### src/rtl/quad_loader_pkg.sv
// Shared constants for the quad loader: data width default, group size
// and the fill-count encoding.
package quad_loader_pkg;

  localparam int WIDTH_DEF = 5;
  localparam int SLOTS     = 4;
  localparam int CNT_W     = 3;
  localparam int IDX_W     = 2;

  // Fill count value meaning "all slots occupied".
  localparam logic [CNT_W-1:0] CNT_FULL = CNT_W'(SLOTS);

endpackage

### src/rtl/quad_loader_if.sv
// Serial-in / four-wide-out bus of the quad loader.
// The slave side is the loader itself; the master side is the environment.
interface quad_loader_if
  import quad_loader_pkg::*;
#(
  parameter int WIDTH = WIDTH_DEF
);

  logic [WIDTH-1:0] in_data;
  logic             in_valid;
  logic             in_ready;
  logic             flush;
  logic [WIDTH-1:0] a;
  logic [WIDTH-1:0] b;
  logic [WIDTH-1:0] c;
  logic [WIDTH-1:0] d;
  logic             out_valid;
  logic             out_ready;
  logic             padded;

  modport master (
    output in_data, in_valid, flush, out_ready,
    input  in_ready, a, b, c, d, out_valid, padded
  );

  modport slave (
    input  in_data, in_valid, flush, out_ready,
    output in_ready, a, b, c, d, out_valid, padded
  );

endinterface

### src/rtl/quad_out_reg.sv
// Output holding register for one four-value group. Accepts a new group
// whenever it is empty or being drained on the same edge, and otherwise
// holds its contents stable.
module quad_out_reg
  import quad_loader_pkg::*;
#(
  parameter int WIDTH = WIDTH_DEF
) (
  input  logic             clk,
  input  logic             rst,
  input  logic             load_valid,
  input  logic [WIDTH-1:0] load_data [SLOTS],
  input  logic             load_pad,
  input  logic             out_ready,
  output logic             can_load,
  output logic [WIDTH-1:0] a,
  output logic [WIDTH-1:0] b,
  output logic [WIDTH-1:0] c,
  output logic [WIDTH-1:0] d,
  output logic             out_valid,
  output logic             padded
);

  logic [WIDTH-1:0] hold_reg [SLOTS];
  logic             valid_reg;
  logic             pad_reg;
  logic             load_en;

  // Room exists if nothing is held or the held group leaves this edge.
  assign can_load = !valid_reg || out_ready;
  assign load_en  = load_valid && can_load;

  // Group data: captured on load, otherwise held.
  always_ff @(posedge clk or posedge rst) begin
    if (rst) begin
      for (int i = 0; i < SLOTS; i++) hold_reg[i] <= '0;
    end else if (load_en) begin
      for (int i = 0; i < SLOTS; i++) hold_reg[i] <= load_data[i];
    end
  end

  // Valid / padded flags: set by a load, cleared by a drain without reload.
  always_ff @(posedge clk or posedge rst) begin
    if (rst) begin
      valid_reg <= 1'b0;
      pad_reg   <= 1'b0;
    end else if (load_en) begin
      valid_reg <= 1'b1;
      pad_reg   <= load_pad;
    end else if (out_ready) begin
      valid_reg <= 1'b0;
      pad_reg   <= 1'b0;
    end
  end

  assign a         = hold_reg[0];
  assign b         = hold_reg[1];
  assign c         = hold_reg[2];
  assign d         = hold_reg[3];
  assign out_valid = valid_reg;
  assign padded    = pad_reg;

endmodule

### src/rtl/quad_loader.sv
// Collects a serial stream into groups of four for a downstream min/max
// stage. A partial group can be closed early with flush; empty slots are
// then filled with the last accepted value so min/max is unaffected.
// A completed group that cannot enter the output register waits in the
// fill buffer (count held at 4, which deasserts in_ready).
module quad_loader
  import quad_loader_pkg::*;
#(
  parameter int WIDTH = WIDTH_DEF
) (
  input  logic         clk,
  input  logic         rst,
  quad_loader_if.slave bus
);

  logic [WIDTH-1:0] slot_reg  [SLOTS];
  logic [WIDTH-1:0] slot_next [SLOTS];
  logic [WIDTH-1:0] fill_w    [SLOTS];
  logic [WIDTH-1:0] grp_w     [SLOTS];
  logic [WIDTH-1:0] load_data [SLOTS];
  logic [CNT_W-1:0] cnt_reg;
  logic [CNT_W-1:0] cnt_next;
  logic [CNT_W-1:0] eff_cnt;
  logic [IDX_W-1:0] last_idx;
  logic [WIDTH-1:0] last_val;
  logic             pend_pad_reg;
  logic             pend_pad_next;
  logic             rdy_reg;
  logic             accept;
  logic             pending;
  logic             flush_hit;
  logic             complete;
  logic             grp_pad;
  logic             can_load;
  logic             load_valid;
  logic             load_pad;

  // Acceptance, effective fill (including this cycle's value) and completion.
  always_comb begin
    accept    = bus.in_valid && rdy_reg;
    eff_cnt   = cnt_reg + {{(CNT_W-1){1'b0}}, accept};
    pending   = (cnt_reg == CNT_FULL);
    flush_hit = bus.flush && rdy_reg && (eff_cnt != '0) && (eff_cnt != CNT_FULL);
    complete  = !pending && ((eff_cnt == CNT_FULL) || flush_hit);
    grp_pad   = (eff_cnt != CNT_FULL);
    fill_w    = slot_reg;
    if (accept) fill_w[cnt_reg[IDX_W-1:0]] = bus.in_data;
    last_idx  = IDX_W'(eff_cnt - CNT_W'(1));
    last_val  = fill_w[last_idx];
  end

  // Padded view of the group: slots beyond the fill repeat the last value.
  generate
    for (genvar gi = 0; gi < SLOTS; gi++) begin : g_pad
      assign grp_w[gi] = (CNT_W'(gi) < eff_cnt) ? fill_w[gi] : last_val;
    end
  endgenerate

  // Next fill state and what is offered to the output register.
  always_comb begin
    slot_next     = fill_w;
    cnt_next      = eff_cnt;
    pend_pad_next = pend_pad_reg;
    load_valid    = pending || complete;
    load_pad      = pending ? pend_pad_reg : grp_pad;
    for (int i = 0; i < SLOTS; i++) begin
      load_data[i] = pending ? slot_reg[i] : grp_w[i];
    end
    if (pending) begin
      if (can_load) cnt_next = '0;
    end else if (complete) begin
      if (can_load) begin
        cnt_next = '0;
      end else begin
        slot_next     = grp_w;
        cnt_next      = CNT_FULL;
        pend_pad_next = grp_pad;
      end
    end
  end

  // Fill buffer, count and registered ready.
  always_ff @(posedge clk or posedge rst) begin
    if (rst) begin
      for (int i = 0; i < SLOTS; i++) slot_reg[i] <= '0;
      cnt_reg      <= '0;
      pend_pad_reg <= 1'b0;
      rdy_reg      <= 1'b0;
    end else begin
      for (int i = 0; i < SLOTS; i++) slot_reg[i] <= slot_next[i];
      cnt_reg      <= cnt_next;
      pend_pad_reg <= pend_pad_next;
      rdy_reg      <= (cnt_next != CNT_FULL);
    end
  end

  assign bus.in_ready = rdy_reg;

  quad_out_reg #(.WIDTH(WIDTH)) u_out (
    .clk        (clk),
    .rst        (rst),
    .load_valid (load_valid),
    .load_data  (load_data),
    .load_pad   (load_pad),
    .out_ready  (bus.out_ready),
    .can_load   (can_load),
    .a          (bus.a),
    .b          (bus.b),
    .c          (bus.c),
    .d          (bus.d),
    .out_valid  (bus.out_valid),
    .padded     (bus.padded)
  );

endmodule

### src/flat_wrapper.sv
// flat-port wrapper written by rule: the top's interface ports become plain ports
module quad_loader_flat import quad_loader_pkg::*;
#(
  parameter int WIDTH = WIDTH_DEF
)
  (clk, rst, bus_in_data, bus_in_valid, bus_flush, bus_out_ready, bus_in_ready, bus_a, bus_b, bus_c, bus_d, bus_out_valid, bus_padded);
  quad_loader_if #(.WIDTH(WIDTH)) bus_i ();
  input  logic clk;
  input  logic rst;
  input wire logic [$bits(bus_i.in_data)-1:0] bus_in_data;
  input wire logic [$bits(bus_i.in_valid)-1:0] bus_in_valid;
  input wire logic [$bits(bus_i.flush)-1:0] bus_flush;
  input wire logic [$bits(bus_i.out_ready)-1:0] bus_out_ready;
  output wire logic [$bits(bus_i.in_ready)-1:0] bus_in_ready;
  output wire logic [$bits(bus_i.a)-1:0] bus_a;
  output wire logic [$bits(bus_i.b)-1:0] bus_b;
  output wire logic [$bits(bus_i.c)-1:0] bus_c;
  output wire logic [$bits(bus_i.d)-1:0] bus_d;
  output wire logic [$bits(bus_i.out_valid)-1:0] bus_out_valid;
  output wire logic [$bits(bus_i.padded)-1:0] bus_padded;
  assign bus_i.in_data = bus_in_data;
  assign bus_i.in_valid = bus_in_valid;
  assign bus_i.flush = bus_flush;
  assign bus_i.out_ready = bus_out_ready;
  assign bus_in_ready = bus_i.in_ready;
  assign bus_a = bus_i.a;
  assign bus_b = bus_i.b;
  assign bus_c = bus_i.c;
  assign bus_d = bus_i.d;
  assign bus_out_valid = bus_i.out_valid;
  assign bus_padded = bus_i.padded;
  quad_loader #(.WIDTH(WIDTH)) u_core (.clk(clk), .rst(rst), .bus(bus_i));
endmodule
### config.mk
export PLATFORM = ihp-sg13g2
export DESIGN_NAME = quad_loader_flat
export DESIGN_NICKNAME = d
export VERILOG_FILES = /design/src/rtl/quad_loader_pkg.sv /design/src/rtl/quad_loader_if.sv /design/src/rtl/quad_out_reg.sv /design/src/rtl/quad_loader.sv /design/src/flat_wrapper.sv
export SDC_FILE = /design/constraint.sdc
export NUM_CORES = 1
export LEC_CHECK = 0
export BUFFER_PORTS_ARGS = -buffer_cell sg13g2_buf_1
export CAP_MARGIN = 40
export CORE_UTILIZATION = 40
export CTS_CLUSTER_SIZE = 4
export DETAILED_ROUTE_END_ITERATION = 12
export GPL_TIMING_DRIVEN = 0
export PLACE_DENSITY_LB_ADDON = 0.05
export SETUP_SLACK_MARGIN = 0.3
export SYNTH_ARGS = -nofsm -noshare
export SYNTH_HDL_FRONTEND = slang
export SYNTH_SLANG_ARGS = --single-unit
### constraint.sdc
create_clock -name clk -period 3.2 [get_ports clk]
set_input_delay 0.48 -clock clk [delete_from_list [all_inputs] [get_ports clk]]
set_output_delay 0.48 -clock clk [all_outputs]
set_load 0.01 [all_outputs]
Word-level counts from Yosys, hierarchy flattened

Index checks and enable logic that the tools add are counted.

Flip-flop bits (word level): 47
Latch bits: 0
RAM bits: 0
ROM bits: 0
Input bits: 10
Output and inout bits: 23
Logic and storage cells: 71
Memories: 0

$add $sub $neg: 2
Multiply operators: 0
Div/mod/pow operators: 0
Order comparisons: 7
Equality and inequality tests: 4
Shifts and indexed selects: 0
Multiplexer cells: 26
Bitwise operators: 4
Reduce and logical (&&, ||, !) cells: 15

Operators with widths:

| kind                  | count |
|---|---|
| $mux W20              | 4 |
| $mux W5               | 11 |
| $bwmux W20            | 1 |
| $mux W3               | 4 |
| $bmux W5 S2           | 1 |
| $demux W5 S2          | 1 |
| $logic_and A1 B1 Y1   | 7 |
| $eq A3 B3 Y1 const B  | 2 |
| $ge A3 B3 Y1 const B  | 2 |
| $lt A1 B3 Y1 const A  | 2 |
| $lt A2 B3 Y1 const A  | 2 |
| $ne A3 B3 Y1 const B  | 2 |
| $not A2 Y3            | 2 |
| $mux W1               | 4 |
| $add A3 B1 Y3         | 1 |
| $logic_or A1 B1 Y1    | 3 |
| $lt A3 B1 Y1 const B  | 1 |
| $reduce_and A3 Y1     | 1 |
| $reduce_bool A3 Y1    | 1 |
| $logic_not A1 Y1      | 2 |
| $not A1 Y1            | 2 |
| $reduce_bool A2 Y1    | 1 |
| $sub A2 B1 Y2 const B | 1 |

Longest topological paths before layout

Gate-level depths: netlist (run 1).

Depth in word-level cells: 14
Depth in mapped cells: 9
Gate-level depth less buffers: 6

Hierarchy

Synthesis (run 1) repeated with hierarchy kept, for this count alone.

Cells, all modules: 315
Area total of the unflattened synthesis: 5,219.6 um^2

Modules (own cells, without submodules):

| module       | instances | cells an instance | area each (um^2) | sequential area each (um^2) |
|---|---|---|---|---|
| quad_loader  | 1         | 263               | 3,653.7          | 1,224.7 |
| quad_out_reg | 1         | 52                | 1,565.8          | 1,077.8 |

Worst setup path before layout (run 1)

OpenSTA, ideal clock, no wires.

Path kind: input-to-reg
Start: in bus_in_valid
End: reg u_core.slot_reg[7] in the netlist's numbering
Setup time: 0.123 ns
Arrival time: 1.451 ns
Data required time: 3.077 ns
Path slack: 1.626 ns
Stages: 8
Cells stage by stage: buf_8 nand4_1 buf_4 a22oi_1 buf_4 inv_4 nor4_2 mux2_1

RTL lines:

| what               | RTL line           | text |
|---|---|---|
| start: declaration | flat_wrapper.sv:11 | `input wire logic [$bits(bus_i.in_valid)-1:0] bus_in_valid;` |
| end: declaration   | quad_loader.sv:16  | `logic [WIDTH-1:0] slot_reg [SLOTS];` |

Worst setup path after layout (run 1)

Start: reg u_core.cnt_reg[0]
End: reg u_core.u_out.hold_reg, in the netlist u_core.u_out.d[0]

Cells in the longest elaborated chain, start to end: 12

RTL lines:

| what                                                                      | RTL line           | text |
|---|---|---|
| start: declaration                                                        | quad_loader.sv:21  | `logic [CNT_W-1:0] cnt_reg;` |
| start signal: assignment                                                  | quad_loader.sv:91  | `cnt_reg <= cnt_next;` |
| $not A2 Y3 (not written as such)                                          | quad_loader.sv:47  | `if (accept) fill_w[cnt_reg[IDX_W-1:0]] = bus.in_data;` |
| $ge A3 B3 Y1 (not written as such) / $lt A3 B1 Y1 (equally long branches) | quad_loader.sv:47  |  |
| $logic_and A1 B1 Y1 (not written as such)                                 | quad_loader.sv:47  |  |
| $mux W5 (not written as such)                                             | quad_loader.sv:47  |  |
| $demux W5 S2                                                              | quad_loader.sv:47  |  |
| $bwmux W20                                                                | quad_loader.sv:47  |  |
| $mux W20                                                                  | quad_loader.sv:47  |  |
| $bmux W5 S2                                                               | quad_loader.sv:49  | `last_val = fill_w[last_idx];` |
| $mux W5 (not written as such) (2 in a row)                                | quad_loader.sv:49  |  |
| $mux W5                                                                   | quad_loader.sv:55  | `assign grp_w[gi] = (CNT_W'(gi) < eff_cnt) ? fill_w[gi] : last_val;` |
| $mux W5                                                                   | quad_loader.sv:67  | `load_data[i] = pending ? slot_reg[i] : grp_w[i];` |
| end: declaration                                                          | quad_out_reg.sv:24 | `logic [WIDTH-1:0] hold_reg [SLOTS];` |

Several ways; a longest one is shown, not always the timed one. The select of a mux whose other input is x is not followed.
A chain may end at the register's enable or synchronous reset.

==> flow_summary.ini, run 1 <==
[outcome]
outcome = finished, final reports clean

[cells_and_area]
net_total_in_the_final_layout = 444
final_cells = 433
area.growth.synth_to_final_pct = 10.1
largest_reg_flops = 20
final_area_mm2 = 0.00613
layout-drive-gt1-share = 0.0785
finalCoreUtilization = 0.460
n_antenna_cell = 0
final_layout_fill_cell_count = 840

[worst_setup_path]
cp_top_family = buffers and inverters
timing.critical_path.fanout_max = 8
crit_buf_inv = 6
cp_data_required_time_ns = 3.30
cp-start-kind = register
critical_path_arrival_ns = 2.17
criticalPathCategory = register to register
cp-end-kind = register
critical-path-max-stage-delay_ns = 0.24
critical_path.slowest_cell = sg13g2_nand2_2
cpMostUsedCell = sg13g2_buf_1
critical_path.cell_chain = buf_8, buf_1, buf_2, buf_1, nand4_1, nand3_1, o21ai_1, nand2_2, buf_2, buf_1, a221oi_1, a22oi_1

[synthesis]
seq_area_frac_synth = 0.414
number_of_instances_in_the_synthesized_netlist = 364
syn-num-nets = 374
ys.warnings.count = 1
syn_area_per_cell_um2 = 15.3
netlist_area_mm2 = 0.00557
synth_cell_types = 31
ys_seq_elements = 47

[detailed_routing]
metal3WireLength_mm = 6.75
drt-wirelength-per-cell_um = 31.6
metal2_length_mm = 6.03
drt_wl_total_mm = 13.7
detailroute.via_count = 2941
wl_metal4_um = 890
drtIter0Drc = 222
drc = 0
final_antenna_net_count = 0
via_count_normalized_by_instance_count = 6.79
drtPass1Iterations = 4

[power_and_ir_drop]
internal_power_mw = 1.84
total_switching_power_mw = 1.08
cellLeakagePower_nw = 473
totalPowerFinal_mw = 2.92
sw_frac_of_total = 0.368
sequentialPowerShare = 0.439
pwr-share-clk = 0.086
powerDensity_mw_per_mm2 = 476
power.combinational.fraction = 0.475
vdd_drop_max_uv = 7390

[clocking]
clk_pin_slew_ns = 0.05
clock_tree_from_tritoncts = built
cts_max_path_buffers = 2
tritoncts.num_buffers = 9
cts.repair.resized = 0
setup_bufs_post_cts = 0
cts.sinks = 47
h-tree-depth = 3
clk_latency_ns = 0.24
cts_hold_buf = 0
clock_tree.root_cell = sg13g2_buf_4

[place]
estimated_wirelength_of_the_detail_placed_design_mm = 10.8
gp_congestion = 0.502
postPlaceCellArea_mm2 = 0.00600
setup_slack_placement_ns = 0.929
placed_cells = 423
placement.io_buffers = 32

[global_routing]
grt_pass1_vias = 3081
globalRoute.totalOverflow = 0
grt_use_total = 0.0805
grt_start_max_net_pins = 9
grt_first_pass_wirelength_mm = 21.0
initial_antenna_violation_count = 0

[floorplanning]
design.die.area_mm2 = 0.0234
ios = 33
fp.dieW_um = 153
std_cell_rows = 30
initial_util = 0.418
tap-cell-count = 0
core_area_mm2 = 0.0133
vertical_extent_of_the_die_um = 153

[sta]
unrepaired_setup_endpoints_after_global_routing = no
fanout_violations = 0
achievable-frequency_mhz = 484
timing.final.setup_violations = 0
timing.slew.headroom = 0.816
final-max-slew-violation-count = 0
hold_violations = 0
post-route-period-util = 0.646
final.setup.tns_ns = 0
timing.clock.skew_ns = 0.0153
min_period_ns = 2.07
timing.hold.ws_ns = 0.283
finalWorstSetupSlack_ns = 1.13
slew_at_the_pin_closest_to_its_max_slew_limit_ns = 0.462

[hold_path]
hp-class = register to register

[job]
max_cap_violations = 0
## cell usage in the layout (no fill, tap or decap), types with 3 or more instances in the layout
| cell type | n |
|---|---|
| sg13g2_a221oi_1 | 12 |
| sg13g2_or2_1 | 3 |
| sg13g2_and2_1 | 15 |
| sg13g2_nor2_1 | 23 |
| sg13g2_nand2b_1 | 13 |
| sg13g2_xnor2_1 | 3 |
| sg13g2_mux2_1 | 31 |
| sg13g2_buf_8 | 3 |
| sg13g2_a21o_1 | 14 |
| sg13g2_nor2b_1 | 9 |
| sg13g2_nand3b_1 | 3 |
| sg13g2_buf_1 | 69 |
| sg13g2_a21oi_1 | 23 |
| sg13g2_o21ai_1 | 45 |
| sg13g2_buf_4 | 12 |
| sg13g2_inv_1 | 18 |
| sg13g2_nand3_1 | 17 |
| sg13g2_a22oi_1 | 14 |
| sg13g2_nand2_1 | 30 |
| sg13g2_nand2_2 | 4 |
| sg13g2_buf_2 | 8 |
| sg13g2_nor3_1 | 5 |
| sg13g2_dfrbpq_1 | 47 |
## final cells by class
type	instances	area [µm²]	area share
repair buffers	59	428	0.0698
inverters	19	111	0.0180
plain buffers	24	259	0.0423
flip-flops and latches	47	2300	0.375
multi-input cells	274	2900	0.472
clock buffers	9	131	0.0213
clock inverters	1	5.44	0.000888
## final timing paths
kind,from,to,slack (ns),cells past startpoint
min reg2reg,u_core.u_out.c[0],u_core.u_out.c[0],0.28,2
max in group asynchronous,rst,u_core.u_out.b[1],1.97,5
min,u_core.u_out.c[0],u_core.u_out.c[0],0.28,2
max reg2reg,u_core.cnt_reg[0],u_core.u_out.d[0],1.13,12
min in group asynchronous,rst,u_core.u_out.d[3],0.65,3
max,u_core.cnt_reg[0],u_core.u_out.d[0],1.13,12
## Yosys cell counts
| library cell | number | area share |
|---|---|---|
| sg13g2_nor2_1 | 23 | 0.030 |
| sg13g2_inv_4 | 1 | 0.0020 |
| sg13g2_nand2_1 | 30 | 0.039 |
| sg13g2_a22oi_1 | 14 | 0.027 |
| sg13g2_nor3_2 | 1 | 0.0029 |
| sg13g2_o21ai_1 | 45 | 0.073 |
| sg13g2_inv_2 | 1 | 0.0013 |
| sg13g2_a221oi_1 | 12 | 0.031 |
| sg13g2_inv_1 | 17 | 0.017 |
| sg13g2_buf_4 | 3 | 0.0078 |
| sg13g2_nor4_2 | 2 | 0.0078 |
| sg13g2_buf_2 | 8 | 0.013 |
| sg13g2_nand3_1 | 17 | 0.028 |
| sg13g2_and2_1 | 15 | 0.024 |
| sg13g2_and4_1 | 1 | 0.0026 |
| sg13g2_nand2_2 | 4 | 0.0078 |
| sg13g2_nor2_2 | 2 | 0.0039 |
| sg13g2_or2_1 | 3 | 0.0049 |
| sg13g2_nand4_1 | 2 | 0.0039 |
| sg13g2_buf_8 | 3 | 0.013 |
| sg13g2_nor3_1 | 5 | 0.0081 |
| sg13g2_nor4_1 | 2 | 0.0039 |
| sg13g2_a21o_1 | 14 | 0.032 |
| sg13g2_nand3b_1 | 3 | 0.0068 |
| sg13g2_nor2b_1 | 9 | 0.015 |
| sg13g2_mux2_1 | 31 | 0.10 |
| sg13g2_dfrbpq_1 | 47 | 0.41 |
| sg13g2_a21oi_1 | 23 | 0.037 |
| sg13g2_nand2b_1 | 13 | 0.021 |
| sg13g2_xnor2_1 | 3 | 0.0078 |
| sg13g2_buf_1 | 10 | 0.013 |
## worst register-to-register path, stage delays in order (launching register included)
cell and delay (ns):
sg13g2_dfrbpq_1 0.19, sg13g2_buf_8 0.08, sg13g2_buf_1 0.13, sg13g2_buf_2 0.13, sg13g2_buf_1 0.18, sg13g2_nand4_1 0.08, sg13g2_nand3_1 0.10, sg13g2_o21ai_1 0.22
sg13g2_nand2_2 0.24, sg13g2_buf_2 0.15, sg13g2_buf_1 0.18, sg13g2_a221oi_1 0.19, sg13g2_a22oi_1 0.08
## per-layer routing
metal,GRT usage,vias to the layer above,part of all wire
Metal1,-,1459,-
Metal2,0.187,1367,0.44
Metal3,0.139,113,0.49
Metal4,0.00195,2,0.065
Metal5,0,-,0.00022
## logic make-up (layout without fill, tap and decap cells)
logic type             Yosys count  after routing  share of synthesized area
AO/OA/AOI/OAI                  108            108                      0.201
XOR/XNOR                         3              3                    0.00782
buffers and inverters           43            112                     0.0665
flip-flops                      47             47                      0.414
multiplexers                    31             31                      0.101
AND/OR/NAND/NOR                132            132                      0.210
## power by group through the flow
| stage | sequential [mW] | combinational, mW | clock (mW) |
|---|---|---|---|
| final | 1.28 | 1.39 | 0.251 |
| after global routing | 1.30 | 1.54 | 0.276 |
| after CTS | 1.29 | 1.38 | 0.255 |
| after detailed placement | 1.30 | 1.38 | 0 |
| after global placement | 1.30 | 1.33 | 0 |
| after floorplan | 1.30 | 0.922 | 0 |
Note: power is estimated with default switching activity, not from simulation.
==> run 2, diff against run 1 <==
clock period = 2.02 ns   (was 3.2 ns; I/O delays follow)
==> run 2 against run 1 <==
Against the previous run:
- core utilization up 2.5 points
- power is 66% higher
- maximum frequency is 28% higher
- worst setup slack got worse by 0.73 ns
- final area rose by 5.4%
- combinational power rose by 73%
- largest cell class unchanged
- critical path type unchanged
- clock skew shrank 0.0043 ns
- clock power grew 58%
- cell count up 5.3%
- sequential cell count did not move
- count of clock-buffer cells in the layout is the same
- critical endpoint is now u_core.u_out.d[3]
==> flow_summary.ini, run 2 (synthesized netlist as in run 1, its figures left out) <==
[place]
setup_slack_placement_ns = -0.0741
gp_congestion = 0.502
placement.io_buffers = 32
placed_cells = 423
estimated_wirelength_of_the_detail_placed_design_mm = 10.8

[floorplanning]
design.die.area_mm2 = 0.0234
tap-cell-count = 0
core_area_mm2 = 0.0133
fp.dieW_um = 153
vertical_extent_of_the_die_um = 153
ios = 33
initial_util = 0.418
std_cell_rows = 30

[job]
max_cap_violations = 0

[power_and_ir_drop]
sequentialPowerShare = 0.421
sw_frac_of_total = 0.365
vdd_drop_max_uv = 10800
internal_power_mw = 3.07
cellLeakagePower_nw = 459
totalPowerFinal_mw = 4.84
total_switching_power_mw = 1.77
power.combinational.fraction = 0.497
powerDensity_mw_per_mm2 = 749
pwr-share-clk = 0.082

[worst_setup_path]
endpoint_of_the_most_critical_register_to_register_path = u_core.u_out.d[3]
setup.worst_path.start = u_core.bus.in_ready
critical_path.slowest_cell = sg13g2_buf_1
worst-r2r-cell-count = 10
cp_data_required_time_ns = 2.14
cpMostUsedCell = sg13g2_buf_2
criticalPathCategory = register to register
critical_path_arrival_ns = 1.74
critical_path.cell_chain = buf_8, buf_2, nand2_2, buf_2, buf_1, o21ai_1, nor3_2, a22oi_1, a21oi_1, a21o_1
timing.critical_path.fanout_max = 8
cp-start-kind = register
critical-path-max-stage-delay_ns = 0.22
cp-end-kind = register
reg_to_reg_critical_path_startpoint = u_core.bus.in_ready
regToRegSetupSlack_ns = 0.40

[detailed_routing]
drc = 0
drtPass1Iterations = 4
drt_wl_total_mm = 14.1
metal3WireLength_mm = 6.81
route.top_layer_used = Metal5
drtIter0Drc = 243
via_count_normalized_by_instance_count = 6.66
detailroute.via_count = 3038
metal2_length_mm = 6.60
final_antenna_net_count = 0
wl_metal4_um = 730
drt-wirelength-per-cell_um = 31.0

[sta]
unrepaired_setup_endpoints_after_global_routing = no
min_period_ns = 1.62
timing.slew.headroom = 0.872
hold_violations = 0
slew_at_the_pin_closest_to_its_max_slew_limit_ns = 0.320
achievable-frequency_mhz = 618
post-route-period-util = 0.801
timing.final.setup_violations = 0
finalWorstSetupSlack_ns = 0.403
final-max-slew-violation-count = 0
fanout_violations = 0
timing.clock.skew_ns = 0.0110

[global_routing]
grt_start_max_net_pins = 9
globalRoute.totalOverflow = 0
grt_use_total = 0.0824
initial_antenna_violation_count = 0
grt_first_pass_wirelength_mm = 21.5
grt_pass1_vias = 3158

[cells_and_area]
n_antenna_cell = 0
net_total_in_the_final_layout = 467
final_layout_fill_cell_count = 816
layout_common_cells = sg13g2_buf_1 (67), sg13g2_dfrbpq_1 (47), sg13g2_o21ai_1 (45), sg13g2_mux2_1 (31), sg13g2_nand2_1 (29)
layout-drive-gt1-share = 0.145
area.growth.synth_to_final_pct = 16.1
final_cells = 456
final_common_cell = sg13g2_buf_1
largest_reg_flops = 20

[hold_path]
hold_path_end = u_core.u_out.padded
hp-class = primary input to register
min_path_cells = 3
worstHoldStart = bus_out_ready

[outcome]
outcome = finished, final reports clean

[clocking]
h-tree-depth = 3
tritoncts.num_buffers = 9
clk_pin_slew_ns = 0.05
clock_tree_from_tritoncts = built
cts.sinks = 47
clk_latency_ns = 0.24
cts_max_path_buffers = 2
clock_tree.root_cell = sg13g2_buf_4
[run 2: cell types whose count changed in the layout (fill, tap and decap cells not counted)]
cell / before / now
sg13g2_inv_1: 18 / 17
sg13g2_nand2_1: 30 / 29
sg13g2_nor3_2: 1 / 3
sg13g2_nor3_1: 5 / 3
sg13g2_buf_2: 8 / 23
sg13g2_inv_2: 1 / 2
sg13g2_nand2_2: 4 / 5
sg13g2_buf_4: 12 / 20
sg13g2_buf_1: 69 / 67
sg13g2_buf_8: 3 / 5
sg13g2_nor4_1: 2 / 0
sg13g2_nor4_2: 2 / 4
sg13g2_nor2b_1: 9 / 8
sg13g2_nor2b_2: 0 / 1
[run 2: layer usage]
metal	vias up	global-route usage
Metal5	-	0
Metal4	2	0.00195
Metal3	94	0.140
Metal2	1439	0.194
Metal1	1503	-
[run 2: power by group through the flow]
stage               combinational (mW)  clock [mW]  sequential (mW)
floorplan                         1.46           0             2.06
global placement                  2.11           0             2.05
detailed placement                2.18           0             2.06
CTS                               2.30       0.404             2.04
global route                      2.66       0.437             2.07
finish                            2.41       0.397             2.04
[run 2: cell type report]
cell class	instances	area (µm²)	share of cell area
sequential	47	2300	0.356
multi-input combinational	274	2940	0.455
clock inverter	1	5.44	0.000842
inverter	19	112	0.0174
clock buffer	9	131	0.0202
buffer	24	263	0.0407
timing repair buffer	82	709	0.110
[run 2: worst max-delay path: cells and delay by family, from the launching register on]
family                 cells  cell delay (ns)
AOI/OAI and AO/OA          4             0.50
buffers and inverters      4             0.53
DFF                        1             0.20
and+or+nand+nor            2             0.28
[run 2: worst max-delay path by stage]
stage,to,cells past startpoint
finish,u_core.u_out.d[3],10
global placement,u_core.slot_reg[8],2
CTS,u_core.u_out.b[3],12
global route,u_core.u_out.d[2],10
detailed placement,u_core.u_out.d[4],11
floorplan,u_core.slot_reg[7],8
[run 2: through the flow]
| step | hold slack (ns) | TNS (ns) | instance area, µm² | util |
|---|---|---|---|---|
| global placement | 0.269 | 0 | 5800 | 0.435 |
| detailed placement | 0.275 | -0.277 | 6000 | 0.450 |
| floorplan | 0.283 | 0 | 5570 | - |
| CTS | 0.265 | 0 | 6340 | 0.476 |
| global route | 0.262 | 0 | 6460 | 0.485 |
| finish | 0.272 | 0 | 6460 | 0.485 |
[run 2: what timing repair did]
action,4_1_cts,5_1_grt
hold buffers,0,0
setup buffers,14,9
pin swaps,6,7
endpoints found under the setup margin,37,36
gates resized for setup,13,17
==> run 3, diff against run 2 <==
clock period = 1.5 ns   (was 2.02 ns; I/O delays follow)
==> run 3 against run 2 <==
Against the previous run:
- the run now ends with setup timing unresolved
- sequential power is 35% higher
- first-iteration DRC count grew 62%
- worst setup slack got worse by 0.42 ns
- global-route usage up 0.66 points
- largest power group unchanged
- power grew 62%
- cell count up 11%
- sequential share of layout area fell by 5.7 points
- final area is 19% higher
- clock power is 46% higher
- combinational power increased by 87%
- critical path depth increased by 1
- maximum frequency grew 6.7%
==> flow_summary.ini, run 3 (synthesized netlist as in run 1, its figures left out) <==
[outcome]
outcome = complete, but fails checks
violations = setup timing

[hold_path]
hp-class = primary input to register
worstHoldStart = bus_out_ready
hold_path_end = u_core.u_out.padded
min_path_cells = 3

[cells_and_area]
largest_reg_flops = 20
layout_common_cells = sg13g2_buf_1 (77), sg13g2_o21ai_1 (45), sg13g2_dfrbpq_1 (44), sg13g2_mux2_1 (30), sg13g2_buf_2 (30)
final_layout_fill_cell_count = 727
area.growth.synth_to_final_pct = 38.4
net_total_in_the_final_layout = 512
n_antenna_cell = 0
layout-drive-gt1-share = 0.252
final_common_cell = sg13g2_buf_1
final_area_mm2 = 0.00771
finalCoreUtilization = 0.578

[global_routing]
grt_pass1_vias = 3379
grt_start_max_net_pins = 9
globalRoute.totalOverflow = 0
grt_first_pass_wirelength_mm = 23.2
grt_use_total = 0.0891
initial_antenna_violation_count = 0

[sta]
finalWorstSetupSlack_ns = -0.0158
post-route-period-util = 1.01
timing.hold.ws_ns = 0.194
unrepaired_setup_endpoints_after_global_routing = yes
timing.final.setup_violations = 1
timing.clock.skew_ns = 0.0103
timing.slew.headroom = 0.895
final-max-slew-violation-count = 0
fanout_violations = 0
hold_violations = 0
achievable-frequency_mhz = 660
slew_at_the_pin_closest_to_its_max_slew_limit_ns = 0.264
min_period_ns = 1.52

[worst_setup_path]
critical_path_arrival_ns = 1.64
endpoint_of_the_most_critical_register_to_register_path = u_core.slot_reg[1]
cp_data_required_time_ns = 1.63
cp-start-kind = register
worst-r2r-cell-count = 11
regToRegSetupSlack_ns = -0.02
cp-end-kind = register
criticalPathCategory = register to register
reg_to_reg_critical_path_startpoint = u_core.bus.in_ready
timing.critical_path.fanout_max = 7

[clocking]
tritoncts.num_buffers = 9
clock_tree.root_cell = sg13g2_buf_4
clk_pin_slew_ns = 0.05
clock_tree_from_tritoncts = built
cts_hold_buf = 0
cts_max_path_buffers = 2
cts.sinks = 47
h-tree-depth = 3
clk_latency_ns = 0.24

[floorplanning]
std_cell_rows = 30
tap-cell-count = 0
vertical_extent_of_the_die_um = 153
fp.dieW_um = 153
initial_util = 0.418
design.die.area_mm2 = 0.0234
ios = 33
core_area_mm2 = 0.0133

[power_and_ir_drop]
cellLeakagePower_nw = 415
totalPowerFinal_mw = 7.83
powerDensity_mw_per_mm2 = 1020
vdd_drop_max_uv = 20000

[place]
setup_slack_placement_ns = -0.581
estimated_wirelength_of_the_detail_placed_design_mm = 10.9
gp_congestion = 0.499
placement.io_buffers = 32
postPlaceCellArea_mm2 = 0.00601

[detailed_routing]
drtPass1Iterations = 4
metal3WireLength_mm = 7.16
drtIter0Drc = 394
wl_metal4_mm = 1.28
drc = 0
metal2_length_mm = 7.38
drt-wirelength-per-cell_um = 31.3
detailroute.via_count = 3440
final_antenna_net_count = 0
drt_wl_total_mm = 15.8
via_count_normalized_by_instance_count = 6.79

[job]
max_cap_violations = 0
run 3: cell count changes in the layout (fill, tap and decap cells not counted), sizes merged:
cell | before | now
buf | 115 | 166
run 3: worst max-delay path by stage:
stage / start / slack (ns) / to
2_1_floorplan: u_core.bus.in_ready / 0.19 / u_core.slot_reg[7]
3_3_place_gp: bus_in_valid / -0.21 / u_core.u_out.d[2]
3_5_place_dp: u_core.cnt_reg[0] / -0.58 / u_core.u_out.d[4]
4_1_cts: u_core.cnt_reg[0] / 0.08 / u_core.u_out.d[0]
5_1_grt: u_core.bus.in_ready / -0.08 / u_core.u_out.b[4]
6_report: u_core.bus.in_ready / -0.02 / u_core.slot_reg[1]
run 3: report_power, final:
part	total (mW)	switching (mW)	internal [mW]
combinational	4.50	2.20	2.30
clock	0.580	0.312	0.268
sequential	2.75	0.226	2.53
total	7.83	2.74	5.09
run 3: area by class of cell:
class                   count  area [µm²]  share of cell area
plain buffers              24         445              0.0577
clock buffers              15         174              0.0226
clock inverters             1        5.44            0.000706
inverters                  19         122              0.0158
multi-input cells         274        3020               0.392
flip-flops and latches     47        2310               0.299
repair buffers            127        1630               0.212
run 3: worst max-delay path: stages (launching register included):
cell and delay [ns]:
sg13g2_dfrbpq_2 0.20, sg13g2_buf_8 0.08, sg13g2_buf_16 0.07, sg13g2_nand3_1 0.14, sg13g2_buf_2 0.12, sg13g2_buf_8 0.08, sg13g2_buf_16 0.07, sg13g2_o21ai_1 0.13
sg13g2_nand3b_1 0.19, sg13g2_nand3_1 0.12, sg13g2_and4_1 0.18, sg13g2_a21oi_2 0.03
run 3: per-stage QoR:
step | cells | setup TNS, ns
3_5_place_dp | 424 | -14.26
6_report | 507 | -0.0158
4_1_cts | 496 | 0
3_3_place_gp | 396 | -3.90
2_1_floorplan | 364 | 0
5_1_grt | 507 | -1.17
run 3: what timing repair did:
action	in CTS	in global routing
pin swaps	40	22
setup buffers	56	11
resized for setup	103	30
endpoints found under the setup margin	43	42
cloned	0	0
run 3: metal layers:
metal	GRT usage	part of all wire	up-vias
Metal1	-	-	1611
Metal2	0.218	0.47	1644
Metal3	0.141	0.45	179
Metal4	0.00624	0.081	6
Metal5	0	0.0021	-
